File: src/rtl/matrix_loader.sv
// matrix_loader: streams a strided matrix from external memory into a set of
// SRAM banks. Rows are requested in order on a valid/ready channel, returned
// in order with no backpressure, and written to a bank chosen by the
// interleaved (row mod banks) or blocked (row div depth) mapping.
//
// Request handshake: vsi_raddr_valid rises only when a request may be issued;
// once high, vsi_raddr_valid and vsi_raddr hold until the cycle in which
// vsi_raddr_ready is also high, and that cycle transfers exactly one request.
module matrix_loader #(
  parameter int DATA_W     = 128,
  parameter int ADDR_W     = 32,
  parameter int NUM_BANKS  = 4,
  parameter int BANK_DEPTH = 128,
  parameter int MAX_OUT    = 4,
  localparam int CNT_W     = $clog2(NUM_BANKS * BANK_DEPTH) + 1,
  localparam int BA_W      = $clog2(BANK_DEPTH)
) (
  input  logic                 vsi_clk,
  input  logic                 vsi_rst,
  input  logic                 vsi_start,
  input  logic                 vsi_mode,
  input  logic [ADDR_W-1:0]    vsi_base,
  input  logic [ADDR_W-1:0]    vsi_stride,
  input  logic [CNT_W-1:0]     vsi_rows,
  output logic                 vsi_busy,
  output logic                 vsi_done,
  output logic                 vsi_err,
  output logic [ADDR_W-1:0]    vsi_raddr,
  output logic                 vsi_raddr_valid,
  input  logic                 vsi_raddr_ready,
  input  logic [DATA_W-1:0]    vsi_rdata,
  input  logic                 vsi_rdata_valid,
  output logic [NUM_BANKS-1:0] vsi_bank_wen,
  output logic [BA_W-1:0]      vsi_bank_waddr,
  output logic [DATA_W-1:0]    vsi_bank_wdata,
  output logic [1:0]           dbg_state
);

  localparam int NB_SH = $clog2(NUM_BANKS);
  localparam int OUT_W = $clog2(MAX_OUT + 1);
  localparam logic [CNT_W-1:0] TOTAL_ROWS = CNT_W'(NUM_BANKS * BANK_DEPTH);
  localparam logic [OUT_W-1:0] OUT_LIMIT  = OUT_W'(MAX_OUT);

  typedef enum logic [1:0] {
    S_IDLE  = 2'd0,
    S_ISSUE = 2'd1,
    S_DRAIN = 2'd2,
    S_DONE  = 2'd3
  } state_t;

  state_t                state_q, state_d;
  logic                  mode_q, mode_d;
  logic [ADDR_W-1:0]     stride_q, stride_d;
  logic [CNT_W-1:0]      rows_q, rows_d;
  logic [CNT_W-1:0]      issued_q, issued_d;
  logic [CNT_W-1:0]      ret_q, ret_d;
  logic [OUT_W-1:0]      out_q, out_d;
  logic [ADDR_W-1:0]     addr_q, addr_d;
  logic                  err_q, err_d;
  logic [NUM_BANKS-1:0]  wen_q, wen_d;
  logic [BA_W-1:0]       waddr_q, waddr_d;
  logic [DATA_W-1:0]     wdata_q, wdata_d;

  logic                  busy;
  logic                  req_valid;
  logic                  issue;
  logic                  accept;
  logic                  spurious;
  logic [CNT_W-1:0]      bank_idx;
  logic [CNT_W-1:0]      row_addr;
  logic [NUM_BANKS-1:0]  wen_map;

  assign busy            = (state_q == S_ISSUE) || (state_q == S_DRAIN);
  assign req_valid       = (state_q == S_ISSUE) && (issued_q < rows_q) && (out_q < OUT_LIMIT);
  assign issue           = req_valid && vsi_raddr_ready;
  // A return only counts against a request that is actually outstanding.
  assign accept          = vsi_rdata_valid && busy && (out_q != '0);
  assign spurious        = vsi_rdata_valid && busy && (out_q == '0);

  assign vsi_busy        = busy;
  assign vsi_done        = (state_q == S_DONE);
  assign vsi_err         = err_q;
  assign vsi_raddr       = addr_q;
  assign vsi_raddr_valid = req_valid;
  assign vsi_bank_wen    = wen_q;
  assign vsi_bank_waddr  = waddr_q;
  assign vsi_bank_wdata  = wdata_q;
  assign dbg_state       = state_q;

  // Map the index of the next return to a bank and a row inside that bank.
  always_comb begin
    bank_idx = '0;
    row_addr = '0;
    if (mode_q) begin
      bank_idx = ret_q >> BA_W;
      row_addr = ret_q & CNT_W'(BANK_DEPTH - 1);
    end else begin
      bank_idx = ret_q & CNT_W'(NUM_BANKS - 1);
      row_addr = ret_q >> NB_SH;
    end
    wen_map = NUM_BANKS'(1) << bank_idx;
  end

  // Next-state, counter and write-stage logic.
  always_comb begin
    state_d  = state_q;
    mode_d   = mode_q;
    stride_d = stride_q;
    rows_d   = rows_q;
    issued_d = issued_q;
    ret_d    = ret_q;
    out_d    = out_q;
    addr_d   = addr_q;
    err_d    = err_q;
    wen_d    = '0;
    waddr_d  = waddr_q;
    wdata_d  = wdata_q;

    // The address accumulates the stride so no multiplier is needed;
    // it wraps naturally at 2^ADDR_W.
    if (issue) begin
      issued_d = issued_q + 1'b1;
      addr_d   = addr_q + stride_q;
    end

    case ({issue, accept})
      2'b10:   out_d = out_q + 1'b1;
      2'b01:   out_d = out_q - 1'b1;
      default: out_d = out_q;
    endcase

    if (accept) begin
      ret_d   = ret_q + 1'b1;
      wen_d   = wen_map;
      waddr_d = BA_W'(row_addr);
      wdata_d = vsi_rdata;
    end

    if (spurious) begin
      err_d = 1'b1;
    end

    case (state_q)
      S_IDLE: begin
        if (vsi_start) begin
          mode_d   = vsi_mode;
          stride_d = vsi_stride;
          rows_d   = vsi_rows;
          addr_d   = vsi_base;
          issued_d = '0;
          ret_d    = '0;
          out_d    = '0;
          err_d    = 1'b0;
          if (vsi_rows == '0) begin
            state_d = S_DONE;
          end else if (vsi_rows > TOTAL_ROWS) begin
            err_d   = 1'b1;
            state_d = S_DONE;
          end else begin
            state_d = S_ISSUE;
          end
        end
      end
      S_ISSUE: begin
        if (issue && (issued_d == rows_q)) begin
          state_d = S_DRAIN;
        end
      end
      S_DRAIN: begin
        // The final write is on the bank port this cycle; finish next cycle.
        if ((wen_q != '0) && (ret_q == rows_q)) begin
          state_d = S_DONE;
        end
      end
      S_DONE: begin
        state_d = S_IDLE;
      end
      default: begin
        state_d = S_IDLE;
      end
    endcase
  end

  // State and datapath registers with asynchronous reset.
  always_ff @(posedge vsi_clk or posedge vsi_rst) begin
    if (vsi_rst) begin
      state_q  <= S_IDLE;
      mode_q   <= 1'b0;
      stride_q <= '0;
      rows_q   <= '0;
      issued_q <= '0;
      ret_q    <= '0;
      out_q    <= '0;
      addr_q   <= '0;
      err_q    <= 1'b0;
      wen_q    <= '0;
      waddr_q  <= '0;
      wdata_q  <= '0;
    end else begin
      state_q  <= state_d;
      mode_q   <= mode_d;
      stride_q <= stride_d;
      rows_q   <= rows_d;
      issued_q <= issued_d;
      ret_q    <= ret_d;
      out_q    <= out_d;
      addr_q   <= addr_d;
      err_q    <= err_d;
      wen_q    <= wen_d;
      waddr_q  <= waddr_d;
      wdata_q  <= wdata_d;
    end
  end

endmodule

File: config.mk
export PLATFORM = ihp-sg13g2
export DESIGN_NAME = matrix_loader
export DESIGN_NICKNAME = d
export VERILOG_FILES = /design/src/rtl/matrix_loader.sv
export SDC_FILE = /design/constraint.sdc
export NUM_CORES = 1
export LEC_CHECK = 0
export ABC_AREA = 0
export BUFFER_PORTS_ARGS = -buffer_cell sg13g2_buf_1
export CAP_MARGIN = 20
export CORE_ASPECT_RATIO = 1.2
export CORE_MARGIN = 20
export CORE_UTILIZATION = 53
export DETAILED_ROUTE_END_ITERATION = 6
export GPL_ROUTABILITY_DRIVEN = 0
export PLACE_DENSITY = 0.87
export RECOVER_POWER = 100
export SYNTH_ARGS = -nofsm -noshare
export SYNTH_HDL_FRONTEND = slang
export SYNTH_SLANG_ARGS = --single-unit
File: constraint.sdc
create_clock -name vsi_clk -period 6.33 [get_ports vsi_clk]
set_clock_uncertainty 0.1 [all_clocks]
set_input_delay 1.266 -clock vsi_clk [delete_from_list [all_inputs] [get_ports vsi_clk]]
set_output_delay 1.266 -clock vsi_clk [all_outputs]
set_load 0.02 [all_outputs]
### Yosys cells after proc, flatten, opt, wreduce, memory -nomap -nowiden

Index checks and enable logic that the tools add are counted.

| storage, ports and cells | value |
|---|---|
| bits in registers | 240 |
| latch bits | 0 |
| RAM bits | 0 |
| bits in read-only memories | 0 |
| bits of input ports | 208 |
| output and inout port bits | 177 |
| word-level logic and storage cells | 73 |
| memories kept | 0 |

| operators by class | value |
|---|---|
| add/subtract/negate cells | 5 |
| multipliers | 0 |
| div/mod/pow operators | 0 |
| order comparisons | 3 |
| equal/unequal tests | 10 |
| shifts and indexed selects | 1 |
| muxes and demuxes | 26 |
| bitwise logic cells | 0 |
| reduce and logical (&&, ||, !) cells | 16 |

Operators by type and width:

| operator | count |
|---|---|
| 2-to-1 mux 32 bit | 3 |
| 2-to-1 mux 10 bit | 6 |
| adder 32 bit | 1 |
| adder 10 x 1 -> 10 bit, second input constant | 2 |
| equality test 10 bit | 2 |
| greater-than comparator 10 bit, second input constant | 1 |
| zero test 10 bit | 1 |
| less-than comparator 10 bit | 1 |
| 2-to-1 mux 2 bit | 5 |
| 2-to-1 mux 3 bit | 3 |
| logical AND 1 bit | 8 |
| case mux 2 bit (4 select lines) | 1 |
| 2-to-1 mux 7 bit | 1 |
| equality test 2 bit, second input constant | 3 |
| case mux 3 bit (2 select lines) | 1 |
| 2-to-1 mux 1 bit | 5 |
| equality test 2 x 1 -> 1 bit, second input constant | 2 |
| 2-to-1 mux 4 bit | 1 |
| inequality test 2 x 1 -> 1 bit, second input constant | 2 |
| nonzero test 4 bit | 1 |
| << shifter 1 x 3 -> 4 bit, first input constant | 1 |
| adder 3 x 1 -> 3 bit, second input constant | 1 |
| zero test 3 bit | 1 |
| less-than comparator 3 bit, second input constant | 1 |
| other kinds (7) | 7 |

### Logic depth before layout (Yosys ltp)

Gate-level depths: netlist (run 1).

| logic depth | value |
|---|---|
| word-level depth | 9 |
| mapped depth | 14 |
| gate-level depth less buffers | 12 |

### Worst setup path before layout (run 1)

No wires, ideal clock.

| timing | value |
|---|---|
| path kind | input to register |
| start | input vsi_rdata_valid |
| end | register ret_q[9] |
| setup time | 0.122 ns |
| arrival time | 2.414 ns |
| required time | 6.108 ns |
| path slack | 3.694 ns |
| cell stages on the path | 11 |
| buffers on the path | 2 |
| path through | nand2_1 nor2_1 buf_2 and2_1 and2_1 buf_1 nand4_1 nor2_1 nand4_1 xor2_1 nor2_1 |

| between the ends | value |
|---|---|
| longest elaborated chain between the ends | 5 |

RTL lines:

| what | line | source |
|---|---|---|
| start: declaration | 32 | `input logic vsi_rdata_valid,` |
| logical AND 1 bit * (2 in a row) | 77 | `assign accept = vsi_rdata_valid && busy && (out_q != '0);` |
| 2-to-1 mux 10 bit * | 132 | `if (accept) begin` |
| 2-to-1 mux 10 bit | 145 | `if (vsi_start) begin` |
| 2-to-1 mux 10 bit * | 143 | `case (state_q)` |
| named net ret_d[9] | 56 | `logic [CNT_W-1:0] ret_q, ret_d;` |
| end signal: assignment | 205 | `ret_q <= ret_d;` |
| end: declaration | 56 |  |

Mark *: on every way through the listed nets, which the timed path passes. The rest lies on a longest branch.
A chain may end at the register's enable or synchronous reset.

### Worst setup path in the final report (run 1)

| timing | value |
|---|---|
| start | input vsi_rdata_valid |
| end | register wdata_q[84] (netlist: vsi_bank_wdata[84]) |

| between the ends | value |
|---|---|
| longest elaborated chain between the ends | 2 |

RTL lines:

| what | line | source |
|---|---|---|
| logical AND 1 bit (2 in a row) | 77 |  |
| end signal: assignment | 211 | `wdata_q <= wdata_d;` |
| end: declaration | 62 | `logic [DATA_W-1:0] wdata_q, wdata_d;` |

Every way passes these cells.

==> qor.csv, run 1 <==
stage,metric,value,unit
grt,grt_pass1_vias,9741,
grt,grt-ovfl-total,0,
critical_path,ff2ff_path_depth,12,
critical_path,r2r_start,rows_q[0]$_DFFE_PP0P_,
sta,hold_ws,193,ps
yosys,syn_avg_cell_area,19.5,sq um
sta,maxSlewHeadroom,0.814,
placed_design,io_buffers,384,
sta,final.setup.tns,0,ps
worst_hold_path,hold_end,vsi_bank_waddr[5]$_DFFE_PP0P_,
grt,track_usage,0.119,
clock_network,cts-buffers-inserted,39,
clock_network,cts_tree,built,
clock_network,cts-htree-levels,3,
clock_network,post_cts_resized,0,
critical_path,path_cells,"buf_1, nand2_1, nor2_1, buf_1, buf_1, buf_1, buf_1, buf_1, mux2_1",
yosys,synth_xor_area_frac,0.0614,
yosys,synthFlopType,dfrbpq_1,
critical_path,crit_fanout,8,
critical_path,rrSetupSlack,3780,ps
clock_network,clkLatencyLatePin,290,ps
finish,multi_input_area,8940,sq um
detailed_routing,drt_iter0_drc,707,
sta,setup_violations,0,
placed_design,place_hpwl,41300,um
yosys,synth_comb_area_leader,multiplexers,
worst_hold_path,hold_start,vsi_bank_waddr[5]$_DFFE_PP0P_,
yosys,synth_compound_area_frac,0.0702,
detailed_routing,vias,10002,
critical_path,worst-path-buf-inv,6,
finish,final-seq-area,11800,sq um
critical_path,cp-start-kind,input pin,
worst_hold_path,hold_depth,2,
sta,period_minus_slack,3040,ps
critical_path,critical_path.top_delay_family,buffers and inverters,
critical_path,worstPathRequired,6390,ps
sta,hold_viol_final,0,
finish,layout-drive-gt1-share,0.0298,
floorplan,boundaryPins,385,
yosys,synth-simple-area-share,0.140,
critical_path,cp_slowest_cell,buf_1,
detailed_routing,finalWirelength,53700,um
detailed_routing,avgRoutedWirePerCell,34.8,um
yosys,yosysWarnings,1,
floorplan,die_w,224,um
sta,drv_slew,0,
critical_path,crit_top_cell,buf_1,
grt,grt_first_pass_wirelength,78900,um
yosys,synthDistinctLibCells,33,
finish,syn_to_final_growth,20.6,%
finish,fin_nets,1750,
yosys,syn-num-nets,1313,
floorplan,nWellTaps,0,
worst_hold_path,worstHoldPathType,reg -> reg,
detailed_routing,drc,0,
finish,fill_cells,1777,
detailed_routing,dr.pass1.iters,5,
job,maxCapViolCount,0,
power_and_ir_drop,p_leak,1040,nW
clock_network,root_buffer,buf_8,
detailed_routing,ant_nets,0,
clock_network,postCtsSetupBuffers,0,
yosys,synthMuxAreaShare,0.146,
detailed_routing,via_per_inst,6.49,
finish,antenna_cells,0,
floorplan,die_y,261,um
clock_network,cts.sinks,240,
critical_path,cpPeakStageDelay,280,ps
floorplan,start_util,0.545,
grt,grt_start_max_net_pins,9,
floorplan,core,39500,sq um
critical_path,path_class,in -> reg,
yosys,yosys_register_bits,240,
critical_path,worst-endpoint-arrival,3100,ps
clock_network,clkTransAtPathRegs,20,ps
yosys,syn_area,21500,sq um
finish,fin_util,0.657,
critical_path,rr_endpoint,dbg_state[0]$_DFFE_PP0P_,
floorplan,num_rows,57,
sta,drv_fanout,0,
critical_path,end_kind,flop,
yosys,seq_area_frac_synth,0.547,
power_and_ir_drop,power-per-cell-area,283,nW/um^2
floorplan,dieArea,58400,sq um
clock_network,holdBufCountCts,0,
yosys,netlist_instances,1105,
clock_network,clock_path_buffers,3,
sta,rsz0062_at_grt,no,
grt,antenna_found_initial,0,
status,status,finished clean,
sta,post-route-period-util,0.481,
sta,max_freq,329,MHz
power_and_ir_drop,peakVddDrop,4.15,mV
sta,worst_pin_slew,467,ps
## worst max-delay path by stage
| stage | endpoint | slack (ps) | cells past startpoint | from |
|---|---|---|---|---|
| floorplan | dbg_state[0]$_DFFE_PP0P_ | 700 | 1 | vsi_rst |
| global placement | vsi_bank_wdata[103]$_DFFE_PP0P_ | 3230 | 9 | vsi_rdata_valid |
| detailed placement | vsi_bank_wdata[84]$_DFFE_PP0P_ | 3070 | 9 | vsi_rdata_valid |
| CTS | vsi_bank_wdata[84]$_DFFE_PP0P_ | 3340 | 9 | vsi_rdata_valid |
| global route | vsi_bank_wdata[118]$_DFFE_PP0P_ | 3190 | 9 | vsi_rdata_valid |
| finish | vsi_bank_wdata[84]$_DFFE_PP0P_ | 3290 | 9 | vsi_rdata_valid |
## sequential cells by signal (all words and copies together) (netlist names)
register        count
stride_q           32
vsi_bank_waddr      7
out_q               3
vsi_bank_wen        4
vsi_raddr          32
rows_q             10
dbg_state           2
vsi_err             1
vsi_bank_wdata    128
mode_q              1
issued_q           10
ret_q              10
## power breakdown
part | internal, mW | switching, mW | total (mW)
sequential | 3.06 | 0.431 | 3.49
clock | 0.837 | 0.446 | 1.28
combinational | 1.13 | 1.43 | 2.56
total | 5.02 | 2.31 | 7.33
## cell families after synthesis
kind of cell | count (synthesis)
and+or+nand+nor | 345
DFF | 240
muxes | 173
AOI/OAI and AO/OA | 153
buffers and inverters | 103
xor gates and xnor gates | 91
## metrics by stage
step                      std cells  power (mW)  cell area (sq um)  setup slack [ps]
after floorplan                1105        5.28              21500               698
after detailed placement       1501        5.99              24300              3070
after global placement         1501        5.89              24300              3230
final                          1542        7.33              25900              3290
after global routing           1542        7.67              25900              3190
after CTS                      1542        7.34              26000              3340
## area by class of cell
type	instances	share of cell area
inverter	22	0.00469
multi-input combinational	762	0.344
sequential	240	0.453
timing repair buffer	477	0.133
clock buffer	41	0.0641
## worst register-to-register path: cells and delay by family, from the launching register on
| kind | cells | stage delay (ps) |
|---|---|---|
| AO/OA/AOI/OAI | 5 | 580 |
| XOR/XNOR | 2 | 330 |
| flip-flops | 1 | 240 |
| AND/OR/NAND/NOR | 5 | 1180 |
## Yosys cell counts, types with 3 or more instances
cell type | instances | area, sq um
buf_2 | 15 | 136
nand3_1 | 19 | 172
and2_1 | 17 | 154
xnor2_1 | 48 | 697
dfrbpq_1 | 240 | 11800
or3_1 | 8 | 102
nand2b_1 | 7 | 63.5
nor3_2 | 3 | 49.0
buf_1 | 62 | 450
nand4_1 | 11 | 120
a21oi_1 | 55 | 499
a22oi_1 | 14 | 152
buf_4 | 3 | 43.5
nor4_1 | 15 | 163
mux2_1 | 173 | 3140
inv_1 | 21 | 114
nor3_1 | 26 | 236
nor2b_1 | 21 | 191
nor4_2 | 5 | 109
a21o_1 | 12 | 152
and3_1 | 4 | 50.8
a221oi_1 | 9 | 131
xor2_1 | 43 | 624
nand2_1 | 96 | 697
nand3b_1 | 4 | 50.8
or4_1 | 3 | 43.5
nor2_1 | 91 | 660
o21ai_1 | 62 | 562
or2_1 | 13 | 118
## cell usage in the layout, fill, tap and decap left out
cell      instances
nand3_1          19
buf_16           32
nor3_1           29
inv_1            21
nand4_1          11
nor2_1           91
buf_1           477
dfrbpq_1        240
mux2_1          173
a21oi_2           1
and3_1            4
or4_1             3
inv_2             1
and4_1            2
nor4_2            3
nand2_1          96
and2_1           17
or3_1             8
nand3b_1          4
a221oi_1          9
o21ai_1          62
xor2_1           43
nor2b_1          21
a21oi_1          55
a22oi_1          14
nor4_1           17
buf_8             9
xnor2_1          48
a21o_1           12
nand2b_1          7
or2_1            13
## metal layers
layer	global-route usage	vias to the layer above	routed length, um
Metal2	0.300	4751	27400
Metal4	0.00329	2	2420
Metal3	0.184	368	23900
Metal1	-	4881	-
Metal5	0	-	20
(Power assumes the default switching activity.)
==> run 2, diff against run 1 <==
Settings changed: CORE_UTILIZATION 53 to 48, PLACE_DENSITY 0.87 to 0.84.
Clock period 6.33 ns to 2.45 ns, I/O delays scaled along.
==> run 2 against run 1 <==
Against the previous run: critical endpoint is now vsi_raddr[22]$_DFF_PP0_; utilization down 5.9 points; combinational power rose to 2.6 times the previous value; largest power group unchanged; hold slack worse by 11 ps; global-route usage down 1.3 points; total power rose to 2.6 times the previous value; clock power rose to 2.6 times the previous value; final cell count up 1.2%; critical path depth up 3; clock-buffer cell count unchanged; register-to-register slack worse by 3600 ps; sequential share of layout area down 0.36 points; via count down 3.6%.
==> qor.csv, run 2 (synthesis results as in run 1) <==
stage,metric,value,unit
sta,setup_violations,0,
clock_network,root_buffer,buf_8,
detailed_routing,vias,9641,
critical_path,worst-endpoint-arrival,2320,ps
sta,post-route-period-util,0.924,
finish,largest_reg_flops,128,
worst_hold_path,hold_end,vsi_bank_waddr[5]$_DFFE_PP0P_,
finish,final_cell_area,26200,sq um
critical_path,crit_top_cell,xnor2_1,
clock_network,postCtsSetupBuffers,0,
detailed_routing,finalWirelength,52200,um
sta,rsz0062_at_grt,no,
grt,track_usage,0.105,
critical_path,rrSetupSlack,190,ps
critical_path,worst-path-buf-inv,0,
placed_design,io_buffers,384,
floorplan,core,43800,sq um
sta,final.setup.tns,0,ps
clock_network,cts_tree,built,
floorplan,dieArea,63400,sq um
sta,hold_viol_final,0,
sta,max_freq,442,MHz
placed_design,place_hpwl,40800,um
job,maxCapViolCount,0,
floorplan,die_w,233,um
finish,layout-drive-gt1-share,0.0365,
power_and_ir_drop,power-per-cell-area,725,nW/um^2
critical_path,path_class,reg -> reg,
clock_network,cts.sinks,240,
finish,syn_to_final_growth,21.6,%
finish,antenna_cells,0,
clock_network,cts-htree-levels,3,
clock_network,clkLatencyLatePin,300,ps
detailed_routing,avgRoutedWirePerCell,33.5,um
worst_hold_path,hold_depth,2,
sta,maxSlewHeadroom,0.836,
critical_path,critical_path.top_delay_family,simple AND/OR/NAND/NOR gates,
grt,antenna_found_initial,0,
worst_hold_path,worstHoldPathType,reg -> reg,
grt,grt_start_max_net_pins,9,
critical_path,cp-start-kind,flop,
critical_path,end_kind,flop,
critical_path,path_cells,"xnor2_1, nor4_1, nor3_2, nor3_1, a221oi_1, nor4_1, nor3_2, o21ai_1, xnor2_1, nor2_1, xnor2_1, o21ai_1",
critical_path,ff2ff_path_depth,12,
floorplan,start_util,0.492,
sta,drv_fanout,0,
finish,final_common_cell,buf_1,
floorplan,num_rows,60,
sta,period_minus_slack,2260,ps
critical_path,rr_endpoint,vsi_raddr[22]$_DFF_PP0_,
detailed_routing,dr.pass1.iters,4,
floorplan,boundaryPins,385,
detailed_routing,ant_nets,0,
critical_path,cp_slowest_cell,nor4_1,
sta,worst_pin_slew,411,ps
clock_network,cts-buffers-inserted,39,
power_and_ir_drop,p_leak,1290,nW
power_and_ir_drop,peakVddDrop,14.5,mV
floorplan,nWellTaps,0,
critical_path,crit_fanout,6,
clock_network,clkTransAtPathRegs,30,ps
grt,grt_first_pass_wirelength,76500,um
finish,fill_cells,2116,
clock_network,clock_path_buffers,3,
status,status,finished clean,
detailed_routing,drt_iter0_drc,556,
worst_hold_path,hold_start,vsi_bank_waddr[5]$_DFFE_PP0P_,
critical_path,r2r_start,vsi_raddr[6]$_DFF_PP0_,
critical_path,worstPathRequired,2510,ps
finish,mostFrequentLayoutCells,"buf_1 (492), dfrbpq_1 (240), mux2_1 (173)",
grt,grt_pass1_vias,9707,
sta,drv_slew,0,
floorplan,die_y,272,um
finish,fin_util,0.598,
finish,fin_nets,1768,
placed_design,placed_area,24500,sq um
detailed_routing,drc,0,
detailed_routing,via_per_inst,6.18,
critical_path,cpPeakStageDelay,250,ps
grt,grt-ovfl-total,0,
[run 2: cell types whose count changed in the layout (fill, tap and decap cells not counted)]
cell / previous run / this run
nor3_1: 29 / 25
buf_4: 0 / 2
buf_2: 0 / 1
nor3_2: 0 / 4
nor4_1: 17 / 14
or3_2: 0 / 1
buf_1: 477 / 492
nor4_2: 3 / 6
or3_1: 8 / 7
[run 2: worst max path at each step]
stage	start	end	slack, ps	depth (start not counted)
after detailed placement	vsi_raddr[17]$_DFF_PP0_	vsi_raddr[28]$_DFF_PP0_	150	12
after global routing	rows_q[1]$_DFFE_PP0P_	dbg_state[0]$_DFFE_PP0P_	6	12
after CTS	vsi_raddr[6]$_DFF_PP0_	vsi_raddr[28]$_DFF_PP0_	120	12
final	vsi_raddr[6]$_DFF_PP0_	vsi_raddr[22]$_DFF_PP0_	190	12
after global placement	vsi_raddr[17]$_DFF_PP0_	vsi_raddr[28]$_DFF_PP0_	190	12
after floorplan	vsi_raddr[16]$_DFF_PP0_	vsi_raddr[28]$_DFF_PP0_	380	14
[run 2: worst reg2reg max path: stages (launching register included)]
cell and delay (ps):
dfrbpq_1 240, xnor2_1 160, nor4_1 220, nor3_2 110, nor3_1 240, a221oi_1 210
nor4_1 250, nor3_2 110, o21ai_1 130, xnor2_1 110, nor2_1 50, xnor2_1 120
o21ai_1 80
[run 2: final cells by class]
type	count	area, sq um	area share
clock buffers	41	1660	0.0636
inverters	22	122	0.00465
multi-input cells	762	9000	0.344
flip-flops and latches	240	11800	0.450
repair buffers	495	3610	0.138
[run 2: per-layer routing]
metal | wire [um] | vias up | GRT usage
Metal5 | 0 | - | 0
Metal3 | 24300 | 193 | 0.169
Metal4 | 1090 | 0 | 0.00111
Metal1 | - | 4917 | -
Metal2 | 26800 | 4531 | 0.262
[run 2: what timing repair did]
action                     CTS  global route
resized for setup            0             4
setup endpoints to repair    0             3
hold buffers                 0             0
[run 2: power breakdown]
group | switching [mW] | internal [mW] | total [mW]
logic | 3.73 | 2.95 | 6.69
registers | 1.06 | 7.90 | 8.97
clock network | 1.16 | 2.16 | 3.32
[run 2: per-stage QoR]
step                setup WS (ps)  hold WS (ps)  power, mW  std cells
finish                        185           182       19.0       1560
global route                 6.50           201       19.8       1560
CTS                           124           186       19.0       1560
detailed placement            150           180       15.5       1519
global placement              189           169       15.3       1519
floorplan                     376           170       13.6       1105
==> run 3, diff against run 2 <==
Settings changed: CORE_MARGIN 20 to 24, CORE_UTILIZATION 48 to 40, HOLD_SLACK_MARGIN set to 0.03, PLACE_DENSITY 0.84 to 0.72.
==> run 3 against run 2 <==
Against the previous run: global-route usage fell by 1.9 points; first-iteration DRC count fell by 9.0%; total power fell by 0.17%; wire length rose by 1.2%; utilization fell by 10 points; flip-flop and latch count did not move; critical path type unchanged; critical endpoint is now vsi_raddr[30]$_DFF_PP0_; largest cell class unchanged.
==> qor.csv, run 3 (synthesis results as in run 1) <==
stage,metric,value,unit
floorplan,num_rows,66,
critical_path,worst-endpoint-arrival,2390,ps
grt,grt_start_max_net_pins,9,
clock_network,clkTransAtPathRegs,30,ps
floorplan,dieArea,78400,sq um
clock_network,cts.sinks,240,
sta,final.setup.tns,0,ps
finish,fin_util,0.496,
detailed_routing,vias,9634,
finish,multi_input_area,9000,sq um
finish,mostFrequentLayoutCells,"buf_1 (502), dfrbpq_1 (240), mux2_1 (173)",
sta,post-route-period-util,0.947,
detailed_routing,via_per_inst,6.15,
sta,drv_fanout,0,
placed_design,pre_cts_ws,184,ps
sta,hold_ws,179,ps
grt,grt-ovfl-total,0,
power_and_ir_drop,p_leak,1840,nW
job,maxCapViolCount,0,
floorplan,nWellTaps,0,
floorplan,die_w,260,um
clock_network,cts_tree,built,
placed_design,placed_area,24500,sq um
clock_network,cts-buffers-inserted,39,
grt,track_usage,0.0865,
power_and_ir_drop,internal-power,13.0,mW
sta,max_freq,431,MHz
critical_path,path_class,reg -> reg,
detailed_routing,dr.pass1.iters,4,
power_and_ir_drop,power-per-cell-area,723,nW/um^2
clock_network,clock_path_buffers,3,
clock_network,clkLatencyLatePin,290,ps
floorplan,boundaryPins,385,
sta,setup_slack,129,ps
detailed_routing,ant_nets,0,
power_and_ir_drop,total_power,18.9,mW
detailed_routing,drt_iter0_drc,506,
grt,antenna_found_initial,0,
status,status,finished clean,
finish,syn_to_final_growth,21.7,%
critical_path,end_kind,flop,
sta,hold_viol_final,0,
finish,layout-drive-gt1-share,0.0345,
critical_path,worstPathRequired,2520,ps
floorplan,die_y,302,um
placed_design,place_inst,1518,
floorplan,start_util,0.407,
clock_network,cts-htree-levels,3,
detailed_routing,drc,0,
power_and_ir_drop,switching_share,0.312,
placed_design,io_buffers,384,
finish,fin_nets,1775,
power_and_ir_drop,peakVddDrop,7.17,mV
detailed_routing,avgRoutedWirePerCell,33.7,um
worst_hold_path,worstHoldPathType,reg -> reg,
sta,period_minus_slack,2320,ps
power_and_ir_drop,p_sw,5.91,mW
critical_path,crit_fanout,6,
finish,fin_cells,1567,
finish,antenna_cells,0,
finish,largest_reg_flops,128,
grt,grt_first_pass_wirelength,77600,um
power_and_ir_drop,seqPwrFrac,0.471,
grt,grt_pass1_vias,9975,
detailed_routing,finalWirelength,52800,um
power_and_ir_drop,comb_power_share,0.355,
sta,maxSlewHeadroom,0.870,
finish,fill_cells,2915,
power_and_ir_drop,p_clk_frac,0.175,
floorplan,core,52800,sq um
finish,final-seq-area,11800,sq um
placed_design,place_hpwl,43300,um
critical_path,cp-start-kind,flop,
sta,worst_pin_slew,326,ps
finish,final_common_cell,buf_1,
finish,final_cell_area,26200,sq um
clock_network,root_buffer,buf_8,
sta,drv_slew,0,
sta,setup_violations,0,
==> run 3: changes by cell type in the layout (fill, tap and decap cells not counted) <==
cell / before / now
buf_1: 492 / 502
buf_4: 2 / 0
a21oi_1: 55 / 54
a21oi_2: 1 / 2
buf_2: 1 / 0
or3_1: 7 / 8
or3_2: 1 / 0
==> run 3: critical path, stage by stage, from the launching register on <==
cell and delay (ps):
dfrbpq_1 210, a22oi_1 200, nand3_1 150, nor4_2 260
nor4_2 90, or3_1 200, a221oi_1 220, nor2_1 100
o21ai_1 90, nand4_1 220, and3_1 160, or4_1 160
nand3_1 40
==> run 3: cell type report <==
type                    instances  share of cell area
clock buffers                  41              0.0635
inverters                      22             0.00464
multi-input cells             762               0.344
flip-flops and latches        240               0.449
repair buffers                502               0.139
==> run 3: final timing paths <==
path | startpoint | to | slack (ps) | cells past startpoint
setup / recovery | vsi_raddr[8]$_DFF_PP0_ | vsi_raddr[30]$_DFF_PP0_ | 130 | 12
hold / removal | vsi_bank_waddr[0]$_DFFE_PP0P_ | vsi_bank_waddr[0]$_DFFE_PP0P_ | 180 | 2
setup reg to reg | vsi_raddr[8]$_DFF_PP0_ | vsi_raddr[30]$_DFF_PP0_ | 130 | 12
hold reg to reg | vsi_bank_waddr[0]$_DFFE_PP0P_ | vsi_bank_waddr[0]$_DFFE_PP0P_ | 180 | 2
max in group asynchronous | vsi_rst | vsi_bank_wdata[73]$_DFFE_PP0P_ | 840 | 5
min in group asynchronous | vsi_rst | vsi_bank_wdata[100]$_DFFE_PP0P_ | 690 | 3
==> run 3: power by group through the flow <==
stage                     registers [mW]  logic [mW]  clock network, mW
after floorplan                     9.33        4.23                  0
after global placement              8.84        6.54                  0
after detailed placement            8.95        6.61                  0
after CTS                           8.91        6.68               3.34
after global routing                9.09        7.29               3.49
final                               8.91        6.72               3.31
==> run 3: per-layer routing <==
layer | routed length (um) | track usage | up-vias
Metal4 | 1070 | 0.00151 | 2
Metal5 | 6 | 0 | -
Metal3 | 27400 | 0.159 | 202
Metal2 | 24400 | 0.188 | 4504
Metal1 | - | - | 4926
==> run 3: what timing repair did <==
action | in CTS | in global routing
setup buffers | 0 | 8
endpoints found under the setup margin | 0 | 5
hold buffers | 0 | 0
gates resized for setup | 0 | 3
